===== config.mk =====
export PLATFORM = asap7
export DESIGN_NAME = uart_tx_buffered
export DESIGN_NICKNAME = d
export VERILOG_FILES = /design/src/rtl/uart_tx_buffered_pkg.sv /design/src/rtl/sync_fifo.sv /design/src/rtl/uart_tx_buffered.sv
export SDC_FILE = /design/constraint.sdc
export NUM_CORES = 1
export LEC_CHECK = 0
export BUFFER_PORTS_ARGS = -buffer_cell BUFx4_ASAP7_75t_R
export CAP_MARGIN = 25
export CORE_ASPECT_RATIO = 1.25
export CORE_MARGIN = 2.5
export CORE_UTILIZATION = 33
export CORNER = WC
export CTS_CLUSTER_DIAMETER = 25
export CTS_CLUSTER_SIZE = 40
export DETAILED_ROUTE_END_ITERATION = 12
export RECOVER_POWER = 25
export SLEW_MARGIN = 20
export SYNTH_ARGS = -nofsm -noshare
export SYNTH_HDL_FRONTEND = slang
export SYNTH_SLANG_ARGS = --single-unit

===== constraint.sdc =====
# times in ps, capacitances in fF
create_clock -name clk -period 1740 [get_ports clk]
set_clock_uncertainty 15 [all_clocks]
set_input_delay 174 -clock clk [delete_from_list [all_inputs] [get_ports clk]]
set_output_delay 174 -clock clk [all_outputs]
set_load 1 [all_outputs]

===== src/rtl/uart_tx_buffered_pkg.sv =====
// Shared UART definitions: parity-mode codes, frame state encoding and a parity helper.
// Kept free of transmitter specifics so a receiver can import the same encodings.
package uart_tx_buffered_pkg;

    localparam int PAR_NONE = 0;
    localparam int PAR_ODD  = 1;
    localparam int PAR_EVEN = 2;

    typedef enum logic [2:0] {
        ST_IDLE  = 3'd0,
        ST_START = 3'd1,
        ST_DATA  = 3'd2,
        ST_PAR   = 3'd3,
        ST_STOP  = 3'd4
    } uart_state_t;

    // Unused upper data bits must be zero so they do not disturb the XOR.
    function automatic logic parity_bit(input logic [7:0] data, input int mode);
        return (mode == PAR_ODD) ? ~(^data) : (^data);
    endfunction

endpackage


===== src/rtl/sync_fifo.sv =====
// Single-clock FIFO with occupancy count; data visible at the head combinationally.
// Push while full and pop while empty are ignored; pointers wrap modulo DEPTH.
module sync_fifo #(
    parameter int WIDTH = 8,
    parameter int DEPTH = 16
) (
    input  logic                     clk,
    input  logic                     reset,
    input  logic                     push,
    input  logic [WIDTH-1:0]         push_data,
    input  logic                     pop,
    output logic [WIDTH-1:0]         pop_data,
    output logic                     full,
    output logic                     empty,
    output logic [$clog2(DEPTH):0]   count
);

    localparam int AW = $clog2(DEPTH);
    localparam int CW = AW + 1;

    logic [WIDTH-1:0] mem [DEPTH];
    logic [AW-1:0]    wr_ptr;
    logic [AW-1:0]    rd_ptr;
    logic             do_push;
    logic             do_pop;

    assign do_push  = push && !full;
    assign do_pop   = pop && !empty;
    assign full     = (count == CW'(DEPTH));
    assign empty    = (count == '0);
    assign pop_data = mem[rd_ptr];

    always_ff @(posedge clk or posedge reset) begin
        if (reset) begin
            wr_ptr <= '0;
            rd_ptr <= '0;
            count  <= '0;
        end else begin
            if (do_push) wr_ptr <= wr_ptr + AW'(1);
            if (do_pop)  rd_ptr <= rd_ptr + AW'(1);
            case ({do_push, do_pop})
                2'b10:   count <= count + CW'(1);
                2'b01:   count <= count - CW'(1);
                default: count <= count;
            endcase
        end
    end

    // Storage needs no reset: contents are only reachable through the pointers.
    always_ff @(posedge clk) begin
        if (do_push) mem[wr_ptr] <= push_data;
    end

endmodule


===== src/rtl/uart_tx_buffered.sv =====
// Buffered UART transmitter: a word pushed into an empty idle FIFO starts its start bit one edge later.
// Pushes while full are dropped and flagged in the sticky overflow bit; frames run back to back.
module uart_tx_buffered
    import uart_tx_buffered_pkg::*;
#(
    parameter int DIVISOR    = 2604,
    parameter int DATA_BITS  = 8,
    parameter int PARITY     = 0,
    parameter int STOP_BITS  = 1,
    parameter int FIFO_DEPTH = 16
) (
    input  logic                          clk,
    input  logic                          reset,
    input  logic                          wr_en,
    input  logic [DATA_BITS-1:0]          wr_data,
    input  logic                          clr_ovf,
    output logic                          full,
    output logic                          empty,
    output logic [$clog2(FIFO_DEPTH):0]   count,
    output logic                          busy,
    output logic                          overflow,
    output logic                          txd
);

    localparam int BAUD_W = $clog2(DIVISOR);
    localparam int BIT_W  = $clog2(DATA_BITS);

    localparam logic [BAUD_W-1:0] BAUD_LAST = BAUD_W'(DIVISOR - 1);
    localparam logic [BIT_W-1:0]  DATA_LAST = BIT_W'(DATA_BITS - 1);
    localparam logic [BIT_W-1:0]  STOP_LAST = BIT_W'(STOP_BITS - 1);

    uart_state_t            state, state_n;
    logic [BAUD_W-1:0]      baud_cnt, baud_n;
    logic [BIT_W-1:0]       bit_cnt, bit_n;
    logic [DATA_BITS-1:0]   shift, shift_n;
    logic                   par_q, par_n;
    logic                   txd_n;
    logic                   bit_end;
    logic                   load;
    logic                   fifo_pop;
    logic [DATA_BITS-1:0]   head_data;

    sync_fifo #(
        .WIDTH (DATA_BITS),
        .DEPTH (FIFO_DEPTH)
    ) u_fifo (
        .clk       (clk),
        .reset     (reset),
        .push      (wr_en),
        .push_data (wr_data),
        .pop       (fifo_pop),
        .pop_data  (head_data),
        .full      (full),
        .empty     (empty),
        .count     (count)
    );

    assign busy    = (state != ST_IDLE);
    assign bit_end = (baud_cnt == BAUD_LAST);

    always_comb begin
        state_n  = state;
        baud_n   = baud_cnt;
        bit_n    = bit_cnt;
        shift_n  = shift;
        par_n    = par_q;
        txd_n    = txd;
        load     = 1'b0;
        fifo_pop = 1'b0;

        if (state != ST_IDLE) begin
            baud_n = bit_end ? '0 : baud_cnt + BAUD_W'(1);
        end

        case (state)
            ST_IDLE: begin
                txd_n = 1'b1;
                if (!empty) load = 1'b1;
            end
            ST_START: begin
                if (bit_end) begin
                    state_n = ST_DATA;
                    txd_n   = shift[0];
                end
            end
            ST_DATA: begin
                if (bit_end) begin
                    if (bit_cnt == DATA_LAST) begin
                        bit_n = '0;
                        if (PARITY != PAR_NONE) begin
                            state_n = ST_PAR;
                            txd_n   = par_q;
                        end else begin
                            state_n = ST_STOP;
                            txd_n   = 1'b1;
                        end
                    end else begin
                        bit_n   = bit_cnt + BIT_W'(1);
                        shift_n = shift >> 1;
                        txd_n   = shift[1];
                    end
                end
            end
            ST_PAR: begin
                if (bit_end) begin
                    state_n = ST_STOP;
                    txd_n   = 1'b1;
                end
            end
            ST_STOP: begin
                if (bit_end) begin
                    if (bit_cnt == STOP_LAST) begin
                        bit_n = '0;
                        // A waiting word starts on this very edge so frames abut.
                        if (!empty) load    = 1'b1;
                        else        state_n = ST_IDLE;
                    end else begin
                        bit_n = bit_cnt + BIT_W'(1);
                    end
                end
            end
            default: begin
                state_n = ST_IDLE;
                txd_n   = 1'b1;
            end
        endcase

        if (load) begin
            fifo_pop = 1'b1;
            state_n  = ST_START;
            shift_n  = head_data;
            par_n    = parity_bit(8'(head_data), PARITY);
            txd_n    = 1'b0;
            baud_n   = '0;
            bit_n    = '0;
        end
    end

    always_ff @(posedge clk or posedge reset) begin
        if (reset) begin
            state    <= ST_IDLE;
            baud_cnt <= '0;
            bit_cnt  <= '0;
            shift    <= '0;
            par_q    <= 1'b0;
            txd      <= 1'b1;
        end else begin
            state    <= state_n;
            baud_cnt <= baud_n;
            bit_cnt  <= bit_n;
            shift    <= shift_n;
            par_q    <= par_n;
            txd      <= txd_n;
        end
    end

    // A drop on the same edge as a clear keeps the flag set.
    always_ff @(posedge clk or posedge reset) begin
        if (reset) begin
            overflow <= 1'b0;
        end else if (wr_en && full) begin
            overflow <= 1'b1;
        end else if (clr_ovf) begin
            overflow <= 1'b0;
        end
    end

endmodule

# Word level (Yosys, flattened, before mapping)
# Memories as Yosys holds them, arrays and structs flattened.
# Cells that the tools add are included.
[op_classes] multipliers=0 n_shift=0 div_mod_pow=0 n_lt_le_gt_ge=0 addsub=6 n_eq_ne=19 n_mux=38 bitwise=0 n_reduce_logical=19
[op_table] operator="$mux W3" n=13
[op_table] operator="$mux W12" n=3
[op_table] operator="$mux W8" n=4
[op_table] operator="$ne A3 B3 Y1 const B" n=7
[op_table] operator="$pmux W3 S5" n=1
[op_table] operator="$mux W1" n=13
[op_table] operator="$add A12 B1 Y12 const B" n=1
[op_table] operator="$eq A12 B12 Y1 const B" n=1
[op_table] operator="$pmux W5 S2" n=1
[op_table] operator="$reduce_bool A2 Y1" n=5
[op_table] operator="$add A4 B1 Y4 const B" n=2
[op_table] operator="$reduce_and A8 Y1" n=1
[op_table] operator="$eq A3 B2 Y1 const B" n=2
[op_table] operator="$eq A3 B3 Y1 const B" n=2
[op_table] operator="$logic_not A3 Y1" n=2
[op_table] operator="$ne A2 B2 Y1 const B" n=3
[op_table] operator="$pmux W3 S2" n=1
[op_table] operator="$reduce_and A3 Y1" n=2
[op_table] operator="$reduce_bool A3 Y1" n=2
[op_table] operator="$add A5 B1 Y5 const B" n=1
[op_table] operator="$eq A5 B5 Y1 const B" n=1
[op_table] operator="$logic_not A5 Y1" n=1
[op_table] operator="$sub A5 B1 Y5 const B" n=1
[op_table] operator="$pmux W1 S4" n=1
[op_table] operator="other kinds (8)" n=11
[word_totals] mem_bits_rw=128 memories=1 latch_bits=0 word_cells=92 rom_bits=0 reg_bits=41
[memory_table] memory="u_fifo.mem" depth=16 width=8 read_ports=1 rd_clocked_by_memory_dff=0 wr=1 line_no="sync_fifo.sv:21" source="logic [WIDTH-1:0] mem [DEPTH];"

# Depth between registers and ports, before layout
# Gate-level depths: netlist of run 1.
[logic_depth] ltp_word=9 ltp_mapped=11 depth_no_buf=10

# By module
# From an unflattened synthesis of run 1, not the netlist that was laid out.
[hier_totals] hier_cells=1039 area_unflattened_um2=128.129
[by_module_without_submodules] mod="sync_fifo" seq_area_each_um2=42.253 cells_per_inst=848 n_inst=1 area_per_inst_um2=101.666
[by_module_without_submodules] mod="uart_tx_buffered" seq_area_each_um2=10.614 cells_per_inst=191 n_inst=1 area_per_inst_um2=26.463

# Least setup slack after synthesis of run 1
# OpenSTA, ideal clock, no wires.
[synth_timing] path_kind="register to register" startpoint="reg baud_cnt[0]" endpoint="reg u_fifo.count[3]" path_buffers=1 setup_ps=34.2 slack_ps=1108.7 t_arrival_ps=582.1 stages_incl_launch_ff=12 cell_sequence="DFFASRHQNx1 -> OR3x1 -> OR4x1 -> NOR2x2 -> OA211x2 -> BUFx6f -> FAx1 -> INVx1 -> FAx1 -> OR4x1 -> OA21x2 -> XNOR2x2"
[synth_via] elab_chain_cells=7 word_cells_on_any_way=9 cone_classes="3 x eq/ne; 4 x mux; 2 x reduce/logical"
[synth_lines] element="start: declaration" line_no="uart_tx_buffered.sv:33" source="logic [BAUD_W-1:0] baud_cnt, baud_n;"
[synth_lines] element="start signal: assignment" line_no="uart_tx_buffered.sv:149" source="baud_cnt <= baud_n;"
[synth_lines] element="$eq A12 B12 Y1 (*)" line_no="uart_tx_buffered.sv:59" source="assign bit_end = (baud_cnt == BAUD_LAST);"
[synth_lines] element="$mux W1 (*)" line_no="uart_tx_buffered.sv:111" source="if (bit_end) begin"
[synth_lines] element="$pmux W1 S2 (*)" line_no="uart_tx_buffered.sv:75" source="case (state)"
[synth_lines] element="$mux W1 (*)" line_no="uart_tx_buffered.sv:128" source="if (load) begin"
[synth_lines] element="$logic_and A1 B1 Y1 (*)" line_no="sync_fifo.sv:28" source="assign do_pop = pop && !empty;"
[synth_lines] element="$eq A2 B1 Y1 or $eq A2 B2 Y1 (tied branches)" line_no="sync_fifo.sv:41" source="case ({do_push, do_pop})"
[synth_lines] element="$pmux W5 S2 or $reduce_bool A2 Y1 (tied branches)"
[synth_lines] element="end signal: assignment" line_no="sync_fifo.sv:42" source="2'b10: count <= count + CW'(1);"
[synth_lines] element="end signal: assignment" line_no="sync_fifo.sv:43" source="2'b01: count <= count - CW'(1);"
[synth_lines] element="end signal: assignment" line_no="sync_fifo.sv:44" source="default: count <= count;"
[synth_lines] element="end: declaration" line_no="sync_fifo.sv:15" source="output logic [$clog2(DEPTH):0] count"
# Mark *: on every way between the ends. The rest lies on a longest branch, timed or not.
# A chain may end at the register's enable or synchronous reset.

# Final worst setup path of run 1
# Same ends and word-level chain as after synthesis.

==> results.json, run 1 <==
{
  "startpoint_type": "register",
  "switching_share": 0.298,
  "hold_start": "shift[2]$_DFFE_PP0P_",
  "seqCellArea_sq_um": 52.9,
  "die_y_um": 26.3,
  "crit_path_end_kind": "register",
  "drt_first_iter_violations": 175,
  "drcViolationCount": 0,
  "final.setup.worst_slack_ps": 1062,
  "routed_via_density": 7.09,
  "status": "complete, no violations",
  "finalCritPeriodShare": 0.390,
  "clkPwrFrac": 0.211,
  "dieArea_sq_um": 580,
  "ios": 22,
  "clockBufferDepth": 2,
  "yosys_most_used_dff": "DFFHQNx1",
  "rows": 78,
  "cts_resized": 0,
  "rsz0062_at_grt": "false",
  "coreArea_sq_um": 357,
  "postRouteAntennaNets": 0,
  "syn_avg_cell_area_sq_um": 0.137,
  "grt_use_total": 0.0487,
  "nFillCells": 1626,
  "hold_viol_final": 0,
  "grt_max_degree": 67,
  "areaGrowthSynthToFinish_pct": 10.4,
  "cp_max_fo": 7,
  "place_hpwl_um": 1450,
  "critPathRequiredTime_ps": 1819,
  "reg2reg_depth": 10,
  "nNetsFinal": 921,
  "p_switching_w": 0.000115,
  "peakVddDrop_mv": 0.797,
  "drv_slew": 0,
  "cp_slowest_cell": "DFFASRHQNx1",
  "netlist_area_sq_um": 120,
  "synth_cell_types": 43,
  "max_freq_ghz": 1.48,
  "cell_internal_pwr_w": 0.000269,
  "drv_cap": 0,
  "cts_tree": "built",
  "combPwrFrac": 0.316,
  "die_w_um": 22.0,
  "async_flop_share": 0.243,
  "seqPwrFrac": 0.474,
  "routedWlPerCell_um": 2.19,
  "grt.overflow.total": 0,
  "p_leak_nw": 1520,
  "h-tree-depth": 4,
  "dpl_worst_slack_ps": 1084,
  "setup_viol": 0,
  "cts_buffers": 17,
  "min_path_type": "register to register",
  "period_needed_ps": 678,
  "worst_r2r_startpoint": "baud_cnt[0]$_DFFE_PP0P_",
  "crit_arrival_ps": 757,
  "vias": 7631,
  "slew_headroom": 0.259,
  "yosysSeqAreaShare": 0.441,
  "tightestPinTransition_ps": 237,
  "final.setup.tns_ps": 0,
  "hold_depth": 1,
  "cts_hold_buf": 0,
  "hold_end": "shift[1]$_DFFE_PP0P_",
  "rrSetupSlack_ps": 1062,
  "insertion_delay_ps": 129,
  "io_buffers": 21,
  "r2r-end": "u_fifo.count[3]$_DFFE_PP0P_",
  "initial_core_util": 0.335,
  "ys_warn_count": 1,
  "crit_type": "register to register",
  "first_pass_iters": 2,
  "grt_pass1_wl_um": 3660,
  "drive_gt1_frac": 0.297,
  "cts_sinks": 169,
  "antenna_cells": 0,
  "powerDensity_nw_per_um2": 2910,
  "synth-seq-cells": 169,
  "path_cells": "OR3x1 -> OR4x1 -> NOR2x1 -> OA211x2 -> FAx1 -> INVx1 -> FAx1 -> OR4x1 -> OA21x2 -> XNOR2x2",
  "cpPeakStageDelay_ps": 121,
  "drt-total-wl_um": 2350,
  "clk_pin_slew_worst_paths_ps": 28,
  "grt_pass1_vias": 6761,
  "multi_input_area_sq_um": 58.8,
  "place_congestion": 0.539,
  "post-cts-setup-buffers": 0,
  "cts-root-buf": "BUFx4",
  "synthCells": 873
}
## registers in the layout (all words and copies together) (netlist names)
register	flops
overflow	1
u_fifo.wr_ptr	4
txd	1
u_fifo.rd_ptr	4
u_fifo.mem	128
bit_cnt	3
baud_cnt	12
state	3
shift	8
u_fifo.count	5
## how the worst max path moves through the flow
stage	start	end	slack [ps]	depth (start not counted)
floorplan	baud_cnt[0]$_DFFE_PP0P_	u_fifo.count[3]$_DFFE_PP0P_	1109	11
global placement	baud_cnt[0]$_DFFE_PP0P_	u_fifo.count[3]$_DFFE_PP0P_	1089	10
detailed placement	baud_cnt[0]$_DFFE_PP0P_	u_fifo.count[3]$_DFFE_PP0P_	1084	10
CTS	baud_cnt[0]$_DFFE_PP0P_	u_fifo.count[3]$_DFFE_PP0P_	1077	10
global route	baud_cnt[0]$_DFFE_PP0P_	u_fifo.count[3]$_DFFE_PP0P_	1037	10
finish	baud_cnt[0]$_DFFE_PP0P_	u_fifo.count[3]$_DFFE_PP0P_	1062	10
## final cells by class
| class | instances | area share |
|---|---|---|
| Timing Repair Buffer | 41 | 0.0373 |
| Tie cell | 41 | 0.0136 |
| Multi-Input combinational cell | 596 | 0.445 |
| Tap cell | 156 | 0.0344 |
| Clock buffer | 18 | 0.0260 |
| Inverter | 41 | 0.0141 |
| Clock inverter | 14 | 0.0301 |
| Sequential cell | 169 | 0.400 |
## layout by cell type (no fill, tap or decap), types with 3 or more instances in the layout
cell type	Yosys	routed
CKINVDCx8	0	6
AO21x1	119	120
AND4x1	9	10
DFFASRHQNx1	41	41
NOR2x1	71	72
AOI211x1	9	9
BUFx4f	1	9
INVx1	39	38
BUFx10	0	16
XOR2x2	3	3
OR3x1	19	19
OA21x2	68	68
OR2x2	23	23
BUFx6f	7	7
OR5x1	4	4
DFFHQNx1	128	128
BUFx4	0	22
AND3x1	29	29
AND5x2	3	3
XNOR2x2	11	11
OR4x1	15	15
NAND2x1	87	88
OAI21x1	3	3
AO22x1	11	11
AND2x2	54	55
AOI21x1	3	3
OA211x2	29	29
TIEHIx1	1	41
AO221x1	7	7
## cell families (layout without fill, tap and decap cells)
logic type / after synthesis / count (layout) / synth area share
DFF: 169 / 169 / 0.441
adders and majority gates: 2 / 2 / 0.00341
xor gates and xnor gates: 16 / 16 / 0.0217
other: 1 / 41 / 0.000365
AOI/OAI and AO/OA: 253 / 253 / 0.217
and+or+nand+nor: 325 / 325 / 0.251
buffers and inverters: 107 / 114 / 0.0653
## critical path: cells and delay by family, from the launching register on
family	cells	cell delay [ps]
xor+xnor	1	43
compound gates	2	107
flops	1	121
fa+ha+maj	2	86
buf+inv	1	32
simple gates	4	240
## per-stage QoR
stage               instances  instance area, sq um  utilization  power (W)  hold WS, ps
finish                   1076                   132        0.370   0.000386         70.9
global route             1076                   132        0.370   0.000399         65.7
CTS                      1058                   130        0.364   0.000385         54.6
detailed placement       1026                   122        0.343   0.000305         74.2
global placement         1026                   122        0.343   0.000304         74.2
floorplan                 913                   122            -   0.000294         71.0
## cells in the mapped netlist, types with 3 or more instances
cell type	instances	share of area
OR3x1	19	0.014
OA21x2	68	0.058
AO221x1	7	0.0085
OR2x2	23	0.017
XOR2x2	3	0.0040
AO21x1	119	0.087
OAI21x1	3	0.0029
AND4x1	9	0.0077
XNOR2x2	11	0.015
INVx1	39	0.014
DFFHQNx1	128	0.31
AOI211x1	9	0.013
NOR2x1	71	0.052
AND3x1	29	0.021
OR4x1	15	0.013
BUFx3	16	0.012
BUFx6f	7	0.0085
BUFx2	40	0.024
AOI21x1	3	0.0029
AND2x2	54	0.039
NAND2x1	87	0.064
AND5x2	3	0.0073
OA211x2	29	0.028
AND2x4	3	0.0037
OR5x1	4	0.0039
AO22x1	11	0.012
DFFASRHQNx1	41	0.13
## power by group through the flow
stage	Clock, W	Sequential, W	Combinational (W)
floorplan	0	0.000180	0.000114
global placement	0	0.000186	0.000118
detailed placement	0	0.000186	0.000119
CTS	0.0000821	0.000183	0.000120
global route	0.0000850	0.000185	0.000129
finish	0.0000812	0.000183	0.000122
## metal layers
layer / wire length, um / part of all wire / track usage / up-vias
M1: - / - / - / 2990
M2: 999 / 0.42 / 0.114 / 4332
M3: 1170 / 0.50 / 0.0989 / 275
M4: 137 / 0.058 / 0.0118 / 34
M5: 43 / 0.018 / 0.0113 / 0
M6: 0 / 0 / 0 / 0
M7: 0 / 0 / 0 / -
(Power assumes the default switching activity.)
==> run 2: changes to the inputs <==
--- a/config.mk
+++ b/config.mk
@@ -5,6 +5,7 @@
 export SDC_FILE = /design/constraint.sdc
 export NUM_CORES = 1
 export LEC_CHECK = 0
+export ABC_AREA = 1
 export BUFFER_PORTS_ARGS = -buffer_cell BUFx4_ASAP7_75t_R
 export CAP_MARGIN = 25
 export CORE_ASPECT_RATIO = 1.25
==> constraint.sdc (replaced) <==
# times in ps, capacitances in fF
create_clock -name clk -period 590 [get_ports clk]
set_clock_uncertainty 15 [all_clocks]
set_input_delay 59 -clock clk [delete_from_list [all_inputs] [get_ports clk]]
set_output_delay 59 -clock clk [all_outputs]
set_load 1 [all_outputs]
==> results.json, run 2 <==
{
  "status": "finished with violations",
  "violations": "slew limit",
  "drive_gt1_frac": 0.225,
  "vias": 7963,
  "synthXorXnorAreaFrac": 0.0152,
  "grt_max_degree": 69,
  "netlist_area_sq_um": 126,
  "drt-m2-wl_um": 1040,
  "startpoint_type": "register",
  "first_pass_iters": 3,
  "hold_start": "wr_en",
  "crit_type": "register to register",
  "synth-seq-cells": 169,
  "dp_cells": 1158,
  "rows": 80,
  "place_congestion": 0.524,
  "yosys_most_used_dff": "DFFHQNx1",
  "postRouteAntennaNets": 0,
  "ys_warn_count": 1,
  "clockBufferDepth": 2,
  "synth_cell_types": 37,
  "nFillCells": 1792,
  "crit_path_end_kind": "register",
  "clk_pin_slew_worst_paths_ps": 21,
  "grt_pass1_vias": 7263,
  "io_buffers": 21,
  "crit_arrival_ps": 626,
  "drv_slew": 25,
  "synthTopCellsByArea": "DFFHQNx1, NOR2x1, DFFASRHQNx1",
  "place_hpwl_um": 1670,
  "slew_headroom": -0.0226,
  "yosysMostFrequentCell": "NOR2x1",
  "die_w_um": 22.5,
  "synthCells": 955,
  "min_path_type": "input pin to register",
  "cp_max_fo": 3,
  "grt.overflow.total": 0,
  "synth_compound_area_frac": 0.247,
  "synth_top_area_share": 0.296,
  "setup_viol": 0,
  "initial_core_util": 0.335,
  "routed_via_density": 6.59,
  "yosysSeqAreaShare": 0.419,
  "cts_sinks": 169,
  "reg2reg_depth": 14,
  "cts_buffers": 17,
  "p_leak_nw": 1510,
  "hold_end": "overflow$_DFFE_PP0P_",
  "hold_depth": 3,
  "drt_first_iter_violations": 118,
  "antenna_cells": 0,
  "critPathRequiredTime_ps": 653,
  "areaGrowthSynthToFinish_pct": 11.7,
  "peakVddDrop_mv": 3.17,
  "largest_reg_flops": 128,
  "final_common_cell": "NOR2x1",
  "r2r-end": "u_fifo.count[3]$_DFFE_PP0P_",
  "worst_r2r_startpoint": "baud_cnt[3]$_DFFE_PP0P_",
  "insertion_delay_ps": 116,
  "h-tree-depth": 4,
  "grt_use_total": 0.0480,
  "coreArea_sq_um": 377,
  "powerDensity_nw_per_um2": 11600,
  "synth-simple-area-share": 0.249,
  "async_flop_share": 0.243,
  "drv_cap": 0,
  "rrSetupSlack_ps": 27,
  "cts-root-buf": "BUFx8",
  "ys_top_cells_by_count": "NOR2x1, AO21x1, DFFHQNx1",
  "regMostFlops": "u_fifo.mem",
  "max_freq_ghz": 1.78,
  "synthAdderAreaFrac": 0.00323,
  "fin_cells": 1209,
  "drt-total-wl_um": 2400,
  "tightestPinTransition_ps": 327,
  "cts_tree": "built",
  "mostFrequentLayoutCells": "NOR2x1, AO21x1, DFFHQNx1",
  "routed-wl-m3_um": 1210,
  "grt_pass1_wl_um": 3780,
  "rsz0062_at_grt": "false",
  "yosysTopAreaCell": "DFFHQNx1",
  "dieArea_sq_um": 604,
  "top_regs": "u_fifo.mem: 128 flops, baud_cnt: 12 flops, shift: 8 flops",
  "syn_avg_cell_area_sq_um": 0.132,
  "routedWlPerCell_um": 1.99,
  "m4_length_um": 126,
  "ios": 22,
  "holdWs_ps": 7.34,
  "die_y_um": 26.9,
  "period_needed_ps": 563,
  "nNetsFinal": 1050,
  "hold_viol_final": 0,
  "synth_comb_area_leader": "simple AND/OR/NAND/NOR gates",
  "drcViolationCount": 0,
  "finalCritPeriodShare": 0.954
}
[run 2: changes by cell type after synthesis, sizes merged, moves of 14 or more]
cell / before / now
NOR2: 73 / 235
AO21: 120 / 173
AND2: 57 / 12
NAND2: 88 / 45
AOI21: 3 / 40
OAI21: 3 / 32
OA211: 29 / 1
OR2: 23 / 0
INV: 41 / 57
OR4: 15 / 1
[run 2: worst max path at each step]
stage,startpoint,cells after the start,endpoint,slack [ps]
5_1_grt,baud_cnt[0]$_DFFE_PP0P_,14,u_fifo.count[3]$_DFFE_PP0P_,1
3_5_place_dp,baud_cnt[1]$_DFFE_PP0P_,14,u_fifo.count[3]$_DFFE_PP0P_,3
4_1_cts,state[2]$_DFFE_PP0P_,13,u_fifo.count[3]$_DFFE_PP0P_,0.7
2_1_floorplan,baud_cnt[0]$_DFFE_PP0P_,15,u_fifo.count[3]$_DFFE_PP0P_,-71
6_report,baud_cnt[3]$_DFFE_PP0P_,14,u_fifo.count[3]$_DFFE_PP0P_,27
3_3_place_gp,baud_cnt[11]$_DFFE_PP0P_,14,u_fifo.count[3]$_DFFE_PP0P_,13
[run 2: metrics by stage]
step / cell area (sq um) / setup slack (ps) / util / setup TNS (ps) / total power [W]
final: 141 / 27.0 / 0.374 / 0 / 0.00163
after global routing: 141 / 1.33 / 0.374 / 0 / 0.00169
after CTS: 141 / 0.741 / 0.373 / 0 / 0.00164
after detailed placement: 132 / 2.91 / 0.351 / 0 / 0.00133
after global placement: 132 / 13.5 / 0.351 / 0 / 0.00133
after floorplan: 128 / -71.1 / - / -135 / 0.00125
[run 2: where the power goes]
group          internal, W  switching [W]  total (W)
sequential        0.000501       0.000102   0.000604
combinational     0.000365       0.000359   0.000724
clock             0.000184       0.000118   0.000302
[run 2: kinds of logic (layout without fill, tap and decap cells)]
group,Yosys count,in the layout
simple gates,342,342
xor+xnor,12,12
buf+inv,114,168
other cells,1,41
flops,169,169
compound gates,315,315
fa+ha+maj,2,2
[run 2: timing repair]
item	4_1_cts	5_1_grt
endpoints found under the hold margin	127	0
gates cloned	0	0
hold buffers	12	0
pin swaps	1	5
setup endpoints to repair	1	2
resized for setup	0	1
setup buffers	2	5
[run 2: per-layer routing]
| metal | up-vias | GRT usage | share of wire |
|---|---|---|---|
| M5 | 0 | 0.00944 | 0.013 |
| M7 | - | 0 | 0 |
| M4 | 25 | 0.0124 | 0.053 |
| M1 | 3257 | - | - |
| M2 | 4451 | 0.111 | 0.43 |
| M3 | 230 | 0.0987 | 0.50 |
| M6 | 0 | 0 | 0 |
[run 2: critical path, cell delays in order, from the launching register on]
cell	delay [ps]
DFFASRHQNx1	90
INVx1	25
NAND2x1	22
NOR2x1	24
NAND3x1	31
OAI21x1	33
NAND2x2	30
NOR2x2	21
FAx1	33
INVx1	39
FAx1	49
BUFx3	42
OAI21x1	16
NAND2x1	22
XOR2x2	34
[run 2: layout make-up]
class / count / area, sq um / share of cell area
clock buffer: 21 / 6.18 / 0.0438
clock inverter: 11 / 1.05 / 0.00745
inverter: 57 / 2.60 / 0.0184
multi-input combinational: 671 / 65.1 / 0.462
sequential: 169 / 52.9 / 0.375
tap: 160 / 4.67 / 0.0331
tie: 41 / 1.79 / 0.0127
timing repair buffer: 79 / 6.75 / 0.0479
